--- config.mk ---
export PLATFORM = asap7
export DESIGN_NAME = ram_group_reader
export DESIGN_NICKNAME = d
export VERILOG_FILES = /design/src/rtl/ram_group_reader.sv
export SDC_FILE = /design/constraint.sdc
export NUM_CORES = 1
export LEC_CHECK = 0
export BUFFER_PORTS_ARGS = -buffer_cell BUFx2_ASAP7_75t_R
export CAP_MARGIN = 20
export CORE_UTILIZATION = 45
export CORNER = TC
export DETAILED_ROUTE_END_ITERATION = 8
export MAX_ROUTING_LAYER = M5
export PLACE_DENSITY = 0.72
export SYNTH_ARGS = -nofsm -noshare
export SYNTH_HDL_FRONTEND = slang
export SYNTH_SLANG_ARGS = --single-unit
--- constraint.sdc ---
# times in ps, capacitances in fF
create_clock -name clk_i -period 756 [get_ports clk_i]
set_input_delay 0 -clock clk_i [delete_from_list [all_inputs] [get_ports clk_i]]
set_output_delay 0 -clock clk_i [all_outputs]
set_load 10 [all_outputs]
--- src/rtl/ram_group_reader.sv ---
// Streams cmd_len words striped across four RAM banks (word i -> bank i%4, row base+i/4 mod DEPTH).
// Latency: first dout_valid RD_LATENCY+1 cycles after command acceptance, then one word per cycle.
// Backpressure: reads are issued only while in-flight reads plus FIFO words fit the 4-entry output FIFO.
module ram_group_reader #(
    parameter int AWIDTH     = 7,
    parameter int DWIDTH     = 64,
    parameter int DEPTH      = 128,
    parameter int RD_LATENCY = 3
) (
    input  logic              clk_i,
    input  logic              rst_ni,
    input  logic              cmd_valid_i,
    output logic              cmd_ready_o,
    input  logic [AWIDTH-1:0] cmd_base_i,
    input  logic [AWIDTH+2:0] cmd_len_i,
    output logic [AWIDTH-1:0] ram_0_addr0_o,
    output logic              ram_0_ce0_o,
    output logic              ram_0_we0_o,
    output logic [DWIDTH-1:0] ram_0_d0_o,
    input  logic [DWIDTH-1:0] ram_0_q0_i,
    output logic [AWIDTH-1:0] ram_1_addr0_o,
    output logic              ram_1_ce0_o,
    output logic              ram_1_we0_o,
    output logic [DWIDTH-1:0] ram_1_d0_o,
    input  logic [DWIDTH-1:0] ram_1_q0_i,
    output logic [AWIDTH-1:0] ram_2_addr0_o,
    output logic              ram_2_ce0_o,
    output logic              ram_2_we0_o,
    output logic [DWIDTH-1:0] ram_2_d0_o,
    input  logic [DWIDTH-1:0] ram_2_q0_i,
    output logic [AWIDTH-1:0] ram_3_addr0_o,
    output logic              ram_3_ce0_o,
    output logic              ram_3_we0_o,
    output logic [DWIDTH-1:0] ram_3_d0_o,
    input  logic [DWIDTH-1:0] ram_3_q0_i,
    output logic [DWIDTH-1:0] dout_data_o,
    output logic              dout_valid_o,
    input  logic              dout_ready_i,
    output logic              busy_o,
    output logic              done_o
);

    localparam logic [1:0] ST_IDLE  = 2'd0;
    localparam logic [1:0] ST_ISSUE = 2'd1;
    localparam logic [1:0] ST_DRAIN = 2'd2;
    localparam int         LW       = AWIDTH + 3;

    logic [1:0]        state_q, state_d;
    logic              armed_q;
    logic              zlen_q, zlen_d;
    logic [LW-1:0]     len_q, len_d;
    logic [LW-1:0]     iss_cnt_q, iss_cnt_d;
    logic [LW-1:0]     pop_cnt_q, pop_cnt_d;
    logic [AWIDTH-1:0] row_q, row_d;

    logic [RD_LATENCY-1:0] tag_vld_q;
    logic [1:0]            tag_bank_q [RD_LATENCY];

    logic [DWIDTH-1:0] fifo_mem_q [4];
    logic [1:0]        wr_ptr_q, rd_ptr_q;
    logic [2:0]        fifo_cnt_q;

    logic              accept, issue, push, pop, last_pop;
    logic [1:0]        bank;
    logic [3:0]        credit_used;
    logic [DWIDTH-1:0] q_sel;

    assign bank         = iss_cnt_q[1:0];
    assign cmd_ready_o  = armed_q && (state_q == ST_IDLE) && !zlen_q;
    assign accept       = cmd_valid_i && cmd_ready_o;
    assign dout_valid_o = (fifo_cnt_q != 3'd0);
    assign dout_data_o  = dout_valid_o ? fifo_mem_q[rd_ptr_q] : '0;
    assign pop          = dout_valid_o && dout_ready_i;
    assign push         = tag_vld_q[RD_LATENCY-1];
    assign last_pop     = pop && (pop_cnt_q == len_q - LW'(1));
    assign done_o       = ((state_q == ST_DRAIN) && last_pop) || zlen_q;
    assign busy_o       = (state_q != ST_IDLE) || zlen_q;

    // A word popped this cycle frees its slot at the same edge the new read's tag enters the pipe,
    // so it counts as a returned credit; without that the stream would stall every fourth cycle.
    always_comb begin
        credit_used = {1'b0, fifo_cnt_q};
        for (int i = 0; i < RD_LATENCY; i++) begin
            credit_used = credit_used + 4'(tag_vld_q[i]);
        end
    end

    assign issue = (state_q == ST_ISSUE) && (iss_cnt_q != len_q) &&
                   (credit_used < (4'd4 + {3'b000, pop}));

    assign ram_0_addr0_o = row_q;
    assign ram_1_addr0_o = row_q;
    assign ram_2_addr0_o = row_q;
    assign ram_3_addr0_o = row_q;
    assign ram_0_ce0_o   = issue && (bank == 2'd0);
    assign ram_1_ce0_o   = issue && (bank == 2'd1);
    assign ram_2_ce0_o   = issue && (bank == 2'd2);
    assign ram_3_ce0_o   = issue && (bank == 2'd3);
    assign ram_0_we0_o   = 1'b0;
    assign ram_1_we0_o   = 1'b0;
    assign ram_2_we0_o   = 1'b0;
    assign ram_3_we0_o   = 1'b0;
    assign ram_0_d0_o    = '0;
    assign ram_1_d0_o    = '0;
    assign ram_2_d0_o    = '0;
    assign ram_3_d0_o    = '0;

    always_comb begin
        case (tag_bank_q[RD_LATENCY-1])
            2'd0:    q_sel = ram_0_q0_i;
            2'd1:    q_sel = ram_1_q0_i;
            2'd2:    q_sel = ram_2_q0_i;
            default: q_sel = ram_3_q0_i;
        endcase
    end

    always_comb begin
        state_d   = state_q;
        len_d     = len_q;
        iss_cnt_d = iss_cnt_q;
        pop_cnt_d = pop_cnt_q;
        row_d     = row_q;
        zlen_d    = 1'b0;
        if (pop) begin
            pop_cnt_d = pop_cnt_q + LW'(1);
        end
        case (state_q)
            ST_IDLE: begin
                if (accept) begin
                    len_d     = cmd_len_i;
                    row_d     = cmd_base_i;
                    iss_cnt_d = '0;
                    pop_cnt_d = '0;
                    if (cmd_len_i == '0) begin
                        zlen_d = 1'b1;
                    end else begin
                        state_d = ST_ISSUE;
                    end
                end
            end
            ST_ISSUE: begin
                if (issue) begin
                    iss_cnt_d = iss_cnt_q + LW'(1);
                    if (bank == 2'd3) begin
                        row_d = (row_q == AWIDTH'(DEPTH - 1)) ? '0 : row_q + AWIDTH'(1);
                    end
                    if (iss_cnt_d == len_q) begin
                        state_d = ST_DRAIN;
                    end
                end
            end
            ST_DRAIN: begin
                if (last_pop) begin
                    state_d = ST_IDLE;
                end
            end
            default: state_d = ST_IDLE;
        endcase
    end

    always_ff @(posedge clk_i or negedge rst_ni) begin
        if (!rst_ni) begin
            state_q   <= ST_IDLE;
            armed_q   <= 1'b0;
            zlen_q    <= 1'b0;
            len_q     <= '0;
            iss_cnt_q <= '0;
            pop_cnt_q <= '0;
            row_q     <= '0;
        end else begin
            state_q   <= state_d;
            armed_q   <= 1'b1;
            zlen_q    <= zlen_d;
            len_q     <= len_d;
            iss_cnt_q <= iss_cnt_d;
            pop_cnt_q <= pop_cnt_d;
            row_q     <= row_d;
        end
    end

    // Tag pipe mirrors the RAM read path so the landing word is captured from the right bank.
    always_ff @(posedge clk_i or negedge rst_ni) begin
        if (!rst_ni) begin
            tag_vld_q <= '0;
            for (int i = 0; i < RD_LATENCY; i++) begin
                tag_bank_q[i] <= 2'd0;
            end
        end else begin
            tag_vld_q[0]  <= issue;
            tag_bank_q[0] <= bank;
            for (int i = 1; i < RD_LATENCY; i++) begin
                tag_vld_q[i]  <= tag_vld_q[i-1];
                tag_bank_q[i] <= tag_bank_q[i-1];
            end
        end
    end

    always_ff @(posedge clk_i or negedge rst_ni) begin
        if (!rst_ni) begin
            wr_ptr_q   <= 2'd0;
            rd_ptr_q   <= 2'd0;
            fifo_cnt_q <= 3'd0;
        end else begin
            if (push) begin
                wr_ptr_q <= wr_ptr_q + 2'd1;
            end
            if (pop) begin
                rd_ptr_q <= rd_ptr_q + 2'd1;
            end
            fifo_cnt_q <= fifo_cnt_q + 3'(push) - 3'(pop);
        end
    end

    // When full with a simultaneous pop, the write lands in the slot being read out this cycle.
    always_ff @(posedge clk_i) begin
        if (push) begin
            fifo_mem_q[wr_ptr_q] <= q_sel;
        end
    end

endmodule

# ---- Yosys cells after proc, flatten, opt, wreduce, memory -nomap -nowiden
# Memories as Yosys holds them, arrays and structs flattened.
# Index checks and enable logic that the tools add are counted.
dict set report totals {
  register_bits 57
  memories 1
  elab_cells 95
  ram_bits 256
  output_inout_bits 360
}
dict set report classes {
  n_mux 24
  n_reduce_logical 26
  addsub 12
  n_eq_ne 17
  n_lt_le_gt_ge 1
}
# memory words word_bits rd rd_ports_with_merged_regs wr line
set memory_table {}
lappend memory_table {fifo_mem_q 4 64 1 0 1 59} ;# logic [DWIDTH-1:0] fifo_mem_q [4];
# operator count
set op_table {}
lappend op_table {{$pmux 64 s3} 1}
lappend op_table {{$mux 64} 1}
lappend op_table {{$mux 10} 5}
lappend op_table {{$mux 7} 4}
lappend op_table {{$add 10x1->10 const B} 2}
lappend op_table {{$eq 10x10->1} 2}
lappend op_table {{$pmux 10 s2} 1}
lappend op_table {{$pmux 7 s2} 1}
lappend op_table {{$logic_and 1x1->1} 12}
lappend op_table {{$logic_not 10->1} 1}
lappend op_table {{$mux 2} 5}
lappend op_table {{$ne 10x10->1} 1}
lappend op_table {{$sub 10x1->10 const B} 1}
lappend op_table {{$add 4x1->4} 2}
lappend op_table {{$eq 2x2->1 const B} 4}
lappend op_table {{$ne 2x2->1 const B} 4}
lappend op_table {{$add 7x1->7 const B} 1}
lappend op_table {{$eq 7x7->1 const B} 1}
lappend op_table {{$eq 2x1->1 const B} 3}
lappend op_table {{$logic_not 2->1} 3}
lappend op_table {{$pmux 2 s3} 1}
lappend op_table {{$mux 1} 5}
lappend op_table {{$reduce_and 5->1} 1}
lappend op_table {{$add 2x1->2 const B} 2}
lappend op_table {{other kinds (13)} 16}

# ---- Longest topological paths before layout
# Gate-level depths: netlist of run 1.
dict set report depth {
  depth_word 7
  depth_mapped 9
  mapped_depth_nobuf 8
}

# ---- Least setup slack after synthesis of run 1
# OpenSTA, ideal clock, no wires.
dict set report synth_path {
  kind {register to register}
  start {register fifo_cnt_q[0]}
  end {register iss_cnt_q[2]}
  path_stages_with_launch 9
  required_ps 736.8
  n_path_buf 0
  arrival_ps 364.4
  synth_period_minus_slack_ps 383.7
  setup_slack_ps 372.3
  path_cell_list {DFFASRHQNx1 > FAx1 > XNOR2x2 > OR3x1 > AO21x1 > AOI211x1 > AND3x1 > AND2x2 > AO21x1}
}
dict set report synth_between {
  elab_chain_cells 7
}
# item line
set synth_rtl {}
lappend synth_rtl {{from (decl)} 61} ;# logic [2:0] fifo_cnt_q;
lappend synth_rtl {{from (signal assigned)} 210} ;# fifo_cnt_q <= fifo_cnt_q + 3'(push) - 3'(pop);
lappend synth_rtl {{$add 3x1->4 / $reduce_bool 3->1 (equally long branches)} {84, 71}}
lappend synth_rtl {{$add 4x1->4 / $logic_and 1x1->1 (equally long branches)} {84, 73}}
lappend synth_rtl {{$add 4x1->4 / $add 3x1->4 (equally long branches)} {84, 89}}
lappend synth_rtl {{$lt 4x4->1 *} 89} ;# (credit_used < (4'd4 + {3'b000, pop}));
lappend synth_rtl {{$logic_and 1x1->1 *} 88} ;# assign issue = (state_q == ST_ISSUE) && (iss_cnt_q != len_q) &&
lappend synth_rtl {{$ne 2x2->1 (no line) *} -}
lappend synth_rtl {{$reduce_and 3->1 (no line) *} -}
lappend synth_rtl {{to (signal assigned)} 175} ;# iss_cnt_q <= iss_cnt_d;
lappend synth_rtl {{to (decl)} 52} ;# logic [LW-1:0] iss_cnt_q, iss_cnt_d;
# Every way passes the cells marked *; elsewhere a longest branch is shown, timed or not.
# A chain may end at the register's enable or synchronous reset.

# ---- Worst setup path in the final report of run 1
dict set report layout_path {
  start {register rd_ptr_q[1]}
  end {output port dout_data_o[39]}
}
dict set report layout_between {
  elab_chain_cells 2
}
# item line
set layout_rtl {}
lappend layout_rtl {{from (decl)} 60} ;# logic [1:0] wr_ptr_q, rd_ptr_q;
lappend layout_rtl {{from (signal assigned)} 208} ;# rd_ptr_q <= rd_ptr_q + 2'd1;
lappend layout_rtl {{$mem_v2 4x64} -}
lappend layout_rtl {{$mux 64} 72} ;# assign dout_data_o = dout_valid_o ? fifo_mem_q[rd_ptr_q] : '0;
lappend layout_rtl {{to (decl)} 36} ;# output logic [DWIDTH-1:0] dout_data_o,
# No other way between the ends.

==> out/qor.txt, run 1 <==
Hold Fails Final Rpt: 0
Synth Instances: 2444
min Tclk post-route: 573 ps
Switch Pwr: 1.71 mW
r2r startpoint: tag_bank_q[1]
Setup CP Type: reg -> out
switching share of power: 0.451
Pins Over Slew Limit: 202
main combinational cell family by area after synthesis: compound AO/OA/AOI/OAI gates
Peak VDD IR: 4.04 mV
die area: 717 um2
final number of setup-violating endpoints: 0
Post-CTS Setup Repair Bufs: 0
Synth top area share: 0.270
hold path cells: 6
H-tree Lvls: 1
Total GRT Usage: 0.143
GP Congestion: 0.662
CP startpoint: rd_ptr_q[1]
drt first-iter violations: 583
PD cells: 11700 mW/mm2
placed cell area: 292 um2
# fillers: 3094
area leader, netlist: DFFHQNx1
Post-DRT Antenna Nets: 0
failing checks: slew limit
total power: 3.80 mW
Comb pwr share: 0.619
reg2reg setup slack: 282 ps
GR Overflow Total: 0
Layout Skew: 9.94 ps
most frequent cell after synthesis: BUFx2
Hold Crit Class: in -> reg
Post-CTS Hold Buffers: 342
TritonCTS clock tree: built
largest net degree at the start of global routing: 139
hold endpoint: len_q[8]
Compound-Gate Fraction of Synth Area: 0.261
DRC viols: 0
#FFs+latches synth: 313
num rows: 91
Die X: 26.8 um
maximum clock frequency: 1740 MHz
sequential share of power: 0.282
clock sink count: 313
TritonCTS buffer count: 18
DRT Pass-1 Iters: 5
asr flop ratio synth: 0.182
Adder-Cell Fraction of Synth Area: 0.00148
top_reg_cell synth: DFFHQNx1
worst slew pin tran: 543 ps
clock slew at reported path FFs: 18 ps
PortBufs: 376
Boundary Pins: 637
Worst EP required: 756 ps
layout cell share with drive strength beyond 1: 0.397
Power Internal: 2.09 mW
Ys Warns: 1
Worst Path Max Fanout: 138
drt wl/cell: 2.09 um
Max Cap Viol: 0
fin nets: 3348
Total Wirelength: 6.81 mm
simple logic cell fraction of the synthesized area: 0.201
Vias: 21.8k
synth unique cells: 39
Ant. Diodes: 0
CP endpoint kind: output port
Layout area overhead: 17.7%
Syn Area/Cell: 0.113 um2
clock share of power: 0.099
Reg2Reg Depth: 7
Hold Startpoint: cmd_len_i[8]
fin crit share: 0.758
status: finished, violations left
Die Span Y: 26.8 um
RSZ-0062 raised after global routing: no
vias per cell: 6.69
number of global-route vias before repair: 21.3k
Rel. slew slack: -0.698
CTS root buf: BUFx8
Seq/Total Area, Yosys: 0.348
Post-Layout Inst Area: 325 um2
Fin Setup TNS: 0 ps
initial core utilization: 0.455
ranking of synthesized cells by area: DFFHQNx1 (27%), BUFx2 (12%), AO21x1 (11%), NOR2x1 (8.5%), OA211x2 (8.3%)
XOR/XNOR Fraction of Synth Area: 0.0227
Critical Path Source Type: register
Core Area: 608 um2
P_leak: 251 nW
synthesized cell area: 276 um2
Reg-to-Reg End: fifo_mem_q[2][34]
CP Data Arrival Time: 573 ps
dpl hpwl: 4.70 mm
Bufs on Longest Clock Path: 3
Synth top cells by count: BUFx2 (442), AO21x1 (349), INVx1 (302), NOR2x1 (268), DFFHQNx1 (256)
clock latency on the worst-skew pair: 89 ps
global-route wire length before repair: 10.4 mm
## area by class of cell
cell class | count | area (um2) | area share
repair buffers | 734 | 54.3 | 0.167
well taps | 182 | 5.31 | 0.0163
clock buffers | 25 | 6.95 | 0.0214
flip-flops and latches | 313 | 96.3 | 0.296
clock inverters | 6 | 1.06 | 0.00327
multi-input cells | 1382 | 134 | 0.413
tie cells | 318 | 13.9 | 0.0428
inverters | 302 | 13.2 | 0.0407
## worst max-delay path: stages (launching register included)
cell	delay [ps]
DFFASRHQNx1	119
BUFx6f	61
NAND2x1	73
OA211x2	38
OA21x2	24
BUFx2	38
## flip-flops by register name, summed over array words and instances (netlist names)
signal	count
armed_q	1
fifo_cnt_q	3
fifo_mem_q	256
iss_cnt_q	10
len_q	10
pop_cnt_q	10
ram_0_addr0_o	7
rd_ptr_q	2
state_q	2
tag_bank_q	6
tag_vld_q	3
wr_ptr_q	2
zlen_q	1
## power by group through the flow
stage	combinational (mW)	clock, mW	sequential [mW]
floorplan	1.97	0	1.05
global placement	2.19	0	1.08
detailed placement	2.20	0	1.09
CTS	2.34	0.380	1.07
global route	2.43	0.394	1.08
finish	2.35	0.375	1.07
## stage by stage
stage	worst slack (ps)	hold slack [ps]	instances	utilization
final	183	3.17	3262	0.535
after CTS	240	0.0360	3262	0.535
after global placement	340	26.9	2889	0.481
after global routing	214	0.686	3262	0.535
after detailed placement	335	26.8	2889	0.481
after floorplan	372	-21.2	2760	-
## kinds of logic after synthesis
kind of cell               count (synthesis)
and+or+nand+nor                          623
xor gates and xnor gates                  39
DFF                                      313
other                                      2
adders and majority gates                  2
AOI/OAI and AO/OA                        718
buffers and inverters                    747
## layout by cell type, fill, tap and decap left out, drive strengths merged, types with 2 or more instances in the layout
cell and n:
OA211 196, AND2 78, AO22 5, FA 2
NAND2 207, INV 306, OAI21 10, NOR2 268
OA21 138, NAND3 3, OR3 10, XOR2 11
TIEHI 58, DFFHQN 256, NOR3 4, AOI211 3
AND3 28, OR4 6, DFFASRHQN 57, BUF 759
OR2 4, AO21 350, AO32 9, AOI22 2
AND5 3, TIELO 260, CKINVDC 2, AND4 8
OR5 4, XNOR2 28
## layer usage
layer / share of wire / routed length [um] / global-route usage
M7: 0 / 0 / -
M4: 0.084 / 573 / 0.0224
M6: 0 / 0 / -
M2: 0.37 / 2520 / 0.247
M3: 0.47 / 3220 / 0.227
M5: 0.073 / 500 / 0.0382
## worst max path at each step
stage | endpoint | cells after the start
floorplan | iss_cnt_q[2] | 8
global placement | dout_data_o[22] | 5
detailed placement | dout_data_o[22] | 5
CTS | dout_data_o[22] | 5
global route | dout_data_o[22] | 5
finish | dout_data_o[39] | 5
Note: power is estimated with default switching activity, not from simulation.
==> run 2, diff against run 1 <==
clock period = 534 ps   (was 756 ps; I/O delays follow)
==> run 2 against run 1 <==
  * The flow still finishes with violations (slew limit)
  * Sequential share of layout area is 0.065 points lower
  * Hold slack gained 1.0 ps
  * Sequential power up 40%
  * Combinational power up 42%
  * Critical path depth increased by 2
  * Setup slack worse by 120 ps
  * Final area increased by 0.22%
  * Routed wire length shrank 4.0%
  * Final cell count increased by 0.12%
  * Clock skew decreased by 0.22 ps
  * Total power grew 41%
  * Critical path type unchanged
  * Critical endpoint is now ram_1_ce0_o
  * Largest cell class unchanged
  * Largest power group unchanged
==> out/qor.txt, run 2 (same netlist as run 1, synthesis figures left out) <==
Crit path max-delay family: compound AO/OA/AOI/OAI gates
drt wl/cell: 2.00 um
P_leak: 252 nW
number of global-route vias before repair: 20.9k
DRT Pass-1 Iters: 4
Total GRT Usage: 0.137
Critical Path Source Type: register
Setup CP Type: reg -> out
Detail Route M3 WL: 3.14 mm
PD cells: 16400 mW/mm2
RSZ-0062 raised after global routing: no
area of the multi-input gates: 134 um2
CP bufs+invs: 1
Vias: 21.7k
clock latency on the worst-skew pair: 89 ps
Bufs on Longest Clock Path: 3
status: finished, violations left
global-route wire length before repair: 10.0 mm
Post-CTS Setup Repair Bufs: 0
vias per cell: 6.63
H-tree Lvls: 1
r2r startpoint: tag_bank_q[1]
Hold Crit Class: in -> reg
die area: 717 um2
largest net degree at the start of global routing: 129
min Tclk post-route: 475 ps
worst path cell trace: FAx1, AO22x1, AO21x1, AOI211x1, AND2x2, AND3x1, BUFx2
number of flip-flops under the largest register name: 256
Die X: 26.8 um
dpl hpwl: 4.41 mm
TritonCTS buffer count: 18
Rel. slew slack: -0.132
Levels on crit path: 7
Layout Skew: 9.72 ps
post-CTS resize count: 0
hold path cells: 7
CP endpoint kind: output port
CTS root buf: BUFx8
failing checks: slew limit
TritonCTS clock tree: built
Max Cap Viol: 0
setup slack after layout: 59.2 ps
Total Wirelength: 6.54 mm
Top reg by flops: fifo_mem_q
hold endpoint: fifo_mem_q[1][9]
GR Overflow Total: 0
Hold Startpoint: ram_2_q0_i[9]
clock slew at reported path FFs: 18 ps
Ant. Diodes: 0
Post-DRT Antenna Nets: 0
maximum clock frequency: 2110 MHz
drt first-iter violations: 454
Critical-path top delay cell: FAx1
GP Congestion: 0.651
fin nets: 3352
num rows: 91
crit-path max cell delay: 86 ps
Fin Setup TNS: 0 ps
Reg-to-Reg End: fifo_mem_q[0][16]
Post-CTS Hold Buffers: 337
PortBufs: 376
Boundary Pins: 637
CP startpoint: fifo_cnt_q[0]
Reg area: 96.3 um2
Hold Fails Final Rpt: 0
most frequent cells in the layout: BUFx2 (715), AO21x1 (349), INVx1 (300)
initial core utilization: 0.455
layout cell share with drive strength beyond 1: 0.398
Reg2Reg Depth: 8
wl on M2: 2.38 mm
pre-CTS WS: 133 ps
fin crit share: 0.889
Worst EP required: 534 ps
worst slew pin tran: 362 ps
Pins Over Slew Limit: 59
reg2reg setup slack: 122 ps
Worst Path Max Fanout: 12
Core Area: 608 um2
M4 WL post-DR: 583 um
Die Span Y: 26.8 um
Layout area overhead: 17.9%
Peak VDD IR: 5.88 mV
most common cell after layout, fill and taps aside: BUFx2
Final Hold Slack: 4.19 ps
total power: 5.35 mW
final number of setup-violating endpoints: 0
# fillers: 3146
DRC viols: 0
CP Data Arrival Time: 475 ps
clock sink count: 313
run 2: per-stage QoR:
step | util | area (um2) | std cells
after CTS | 0.536 | 326 | 3266
after detailed placement | 0.483 | 293 | 2898
final | 0.536 | 326 | 3266
after floorplan | - | 290 | 2760
after global routing | 0.536 | 326 | 3266
after global placement | 0.483 | 293 | 2898
run 2: metal layers:
layer / GRT usage / vias to the layer above / share of wire
M3: 0.221 / 1449 / 0.48
M1: - / 8566 / -
M4: 0.0244 / 454 / 0.089
M7: - / - / 0
M2: 0.233 / 11194 / 0.36
M6: - / 0 / 0
M5: 0.0322 / 0 / 0.067
run 2: how the worst max path moves through the flow:
stage | to | slack [ps]
final | ram_1_ce0_o | 59
after global routing | ram_2_ce0_o | 42
after CTS | ram_1_ce0_o | 61
after detailed placement | iss_cnt_q[3] | 133
after global placement | iss_cnt_q[6] | 137
after floorplan | iss_cnt_q[2] | 150
run 2: cell type report:
type | instances | area share
Timing Repair Buffer | 738 | 0.169
Sequential cell | 313 | 0.295
Clock buffer | 25 | 0.0208
Inverter | 302 | 0.0406
Tie cell | 318 | 0.0427
Clock inverter | 6 | 0.00380
Tap cell | 182 | 0.0163
Multi-Input combinational cell | 1382 | 0.412
run 2: tightest hold or removal path, cell delays in order:
cell     delay [ps]
BUFx2            15
INVx1             6
OA211x2          24
INVx1             7
OA21x2           15
BUFx2            20
AO21x1           21
run 2: report_power, final:
group          total (mW)  internal (mW)  leakage, nW  switching [mW]
clock               0.522          0.273         11.2           0.249
sequential           1.50           1.23         67.9           0.270
combinational        3.33           1.44          173            1.89
==> run 3, diff against run 2 <==
HOLD_SLACK_MARGIN = 8.0   (was default)
==> run 3 against run 2 <==
  * The flow now finishes without violations
  * Total power up 2.2%
  * Sequential cell count unchanged
  * First-iteration DRC count grew 6.8%
  * Maximum frequency grew 0.27%
  * Setup slack improved by 1.3 ps
  * Clock power hardly changed
  * Hold slack better by 5.0 ps
  * Final cell count is 5.0% higher
  * Final area is 3.6% higher
  * Register-to-register slack worse by 22 ps
  * Die area unchanged
  * Largest power group unchanged
==> out/qor.txt, run 3 (same netlist as run 1, synthesis figures left out) <==
status: finished clean
worst path cell trace: FAx1, AO22x1, AO21x1, AOI211x1, AND2x2, AND3x1, BUFx2
clock sink count: 313
# fillers: 3076
Worst EP required: 534 ps
Core Area: 608 um2
most common cell after layout, fill and taps aside: BUFx2
Worst Path Max Fanout: 12
initial core utilization: 0.455
Peak VDD IR: 6.79 mV
DRC viols: 0
Die X: 26.8 um
number of flip-flops under the largest register name: 256
r2r startpoint: tag_bank_q[1]
die area: 717 um2
PD cells: 16200 mW/mm2
Fin Setup TNS: 0 ps
clock share of power: 0.095
pre-CTS WS: 133 ps
area of the multi-input gates: 134 um2
Bufs on Longest Clock Path: 3
Critical Path Source Type: register
Power Internal: 3.03 mW
Post-CTS Hold Buffers: 499
fin nets: 3514
Reg area: 96.3 um2
Hold Crit Class: in -> async
fin crit share: 0.887
sequential share of power: 0.275
global-route wire length before repair: 10.4 mm
CP Data Arrival Time: 474 ps
Vias: 22.4k
final number of setup-violating endpoints: 0
Total GRT Usage: 0.142
Die Span Y: 26.8 um
post-CTS resize count: 0
largest net degree at the start of global routing: 129
CP endpoint kind: output port
Boundary Pins: 637
drt first-iter violations: 485
Layout Skew: 9.55 ps
Setup CP Type: reg -> out
dpl hpwl: 4.41 mm
CTS root buf: BUFx8
Pins Over Slew Limit: 0
CP startpoint: fifo_cnt_q[0]
vias per cell: 6.54
Top reg by flops: fifo_mem_q
maximum clock frequency: 2110 MHz
total power: 5.47 mW
Max Cap Viol: 0
Post-CTS Setup Repair Bufs: 0
crit-path max cell delay: 86 ps
Post-DRT Antenna Nets: 0
layout cell share with drive strength beyond 1: 0.428
GR Overflow Total: 0
setup slack after layout: 60.4 ps
drt wl/cell: 1.97 um
GP Congestion: 0.651
Critical-path top delay cell: FAx1
Comb pwr share: 0.630
Switch Pwr: 2.44 mW
min Tclk post-route: 474 ps
RSZ-0062 raised after global routing: no
utilization after layout: 0.556
Rel. slew slack: 0.101
worst slew pin tran: 288 ps
switching share of power: 0.447
P_leak: 265 nW
H-tree Lvls: 1
num rows: 91
Total Wirelength: 6.76 mm
Ant. Diodes: 0
Layout area overhead: 22.2%
clock slew at reported path FFs: 19 ps
TritonCTS buffer count: 18
number of global-route vias before repair: 21.9k
TritonCTS clock tree: built
most frequent cells in the layout: BUFx2 (877), AO21x1 (349), INVx1 (300)
Hold Fails Final Rpt: 0
clock latency on the worst-skew pair: 89 ps
PortBufs: 376
DRT Pass-1 Iters: 6
==> run 3: layout make-up <==
type,instances,share of cell area
clock inverter,6,0.00367
clock buffer,25,0.0200
multi-input combinational,1382,0.397
tie,318,0.0412
timing repair buffer,900,0.198
sequential,313,0.285
inverter,302,0.0392
tap,182,0.0157
==> run 3: metal layers <==
layer | GRT usage | up-vias | wire length [um]
M1 | - | 8890 | -
M2 | 0.236 | 11550 | 2370
M3 | 0.237 | 1497 | 3310
M4 | 0.0250 | 467 | 632
M5 | 0.0328 | 0 | 444
M6 | - | 0 | 0
M7 | - | - | 0
==> run 3: metrics by stage <==
step                cells  instance area (um2)  hold slack [ps]
CTS                  3428                  338             8.07
finish               3428                  338             9.19
floorplan            2760                  290            -21.2
detailed placement   2898                  293             27.0
global route         3428                  338             8.73
global placement     2898                  293             26.7
==> run 3: power by group through the flow <==
stage | Sequential [mW] | Clock (mW) | Combinational, mW
final | 1.50 | 0.522 | 3.44
after global routing | 1.52 | 0.546 | 3.58
after CTS | 1.50 | 0.527 | 3.43
after detailed placement | 1.52 | 0 | 3.12
after global placement | 1.52 | 0 | 3.09
after floorplan | 1.48 | 0 | 2.78
==> run 3: final timing paths <==
check,end,slack (ps),depth (start not counted)
max,ram_2_ce0_o,60,7
min,ram_0_addr0_o[0],9,4
max reg2reg,fifo_mem_q[1][30],100,8
min reg2reg,tag_bank_q[3],42,1
max in group asynchronous,pop_cnt_q[9],467,4
min in group clk_i,fifo_mem_q[0][2],11,7
==> run 3: critical path, delay by kind of cell, from the launching register on <==
family | cells | cell delay, ps
and+or+nand+nor | 2 | 77
AOI/OAI and AO/OA | 3 | 104
buffers and inverters | 1 | 39
adders and majority gates | 1 | 86
DFF | 1 | 78
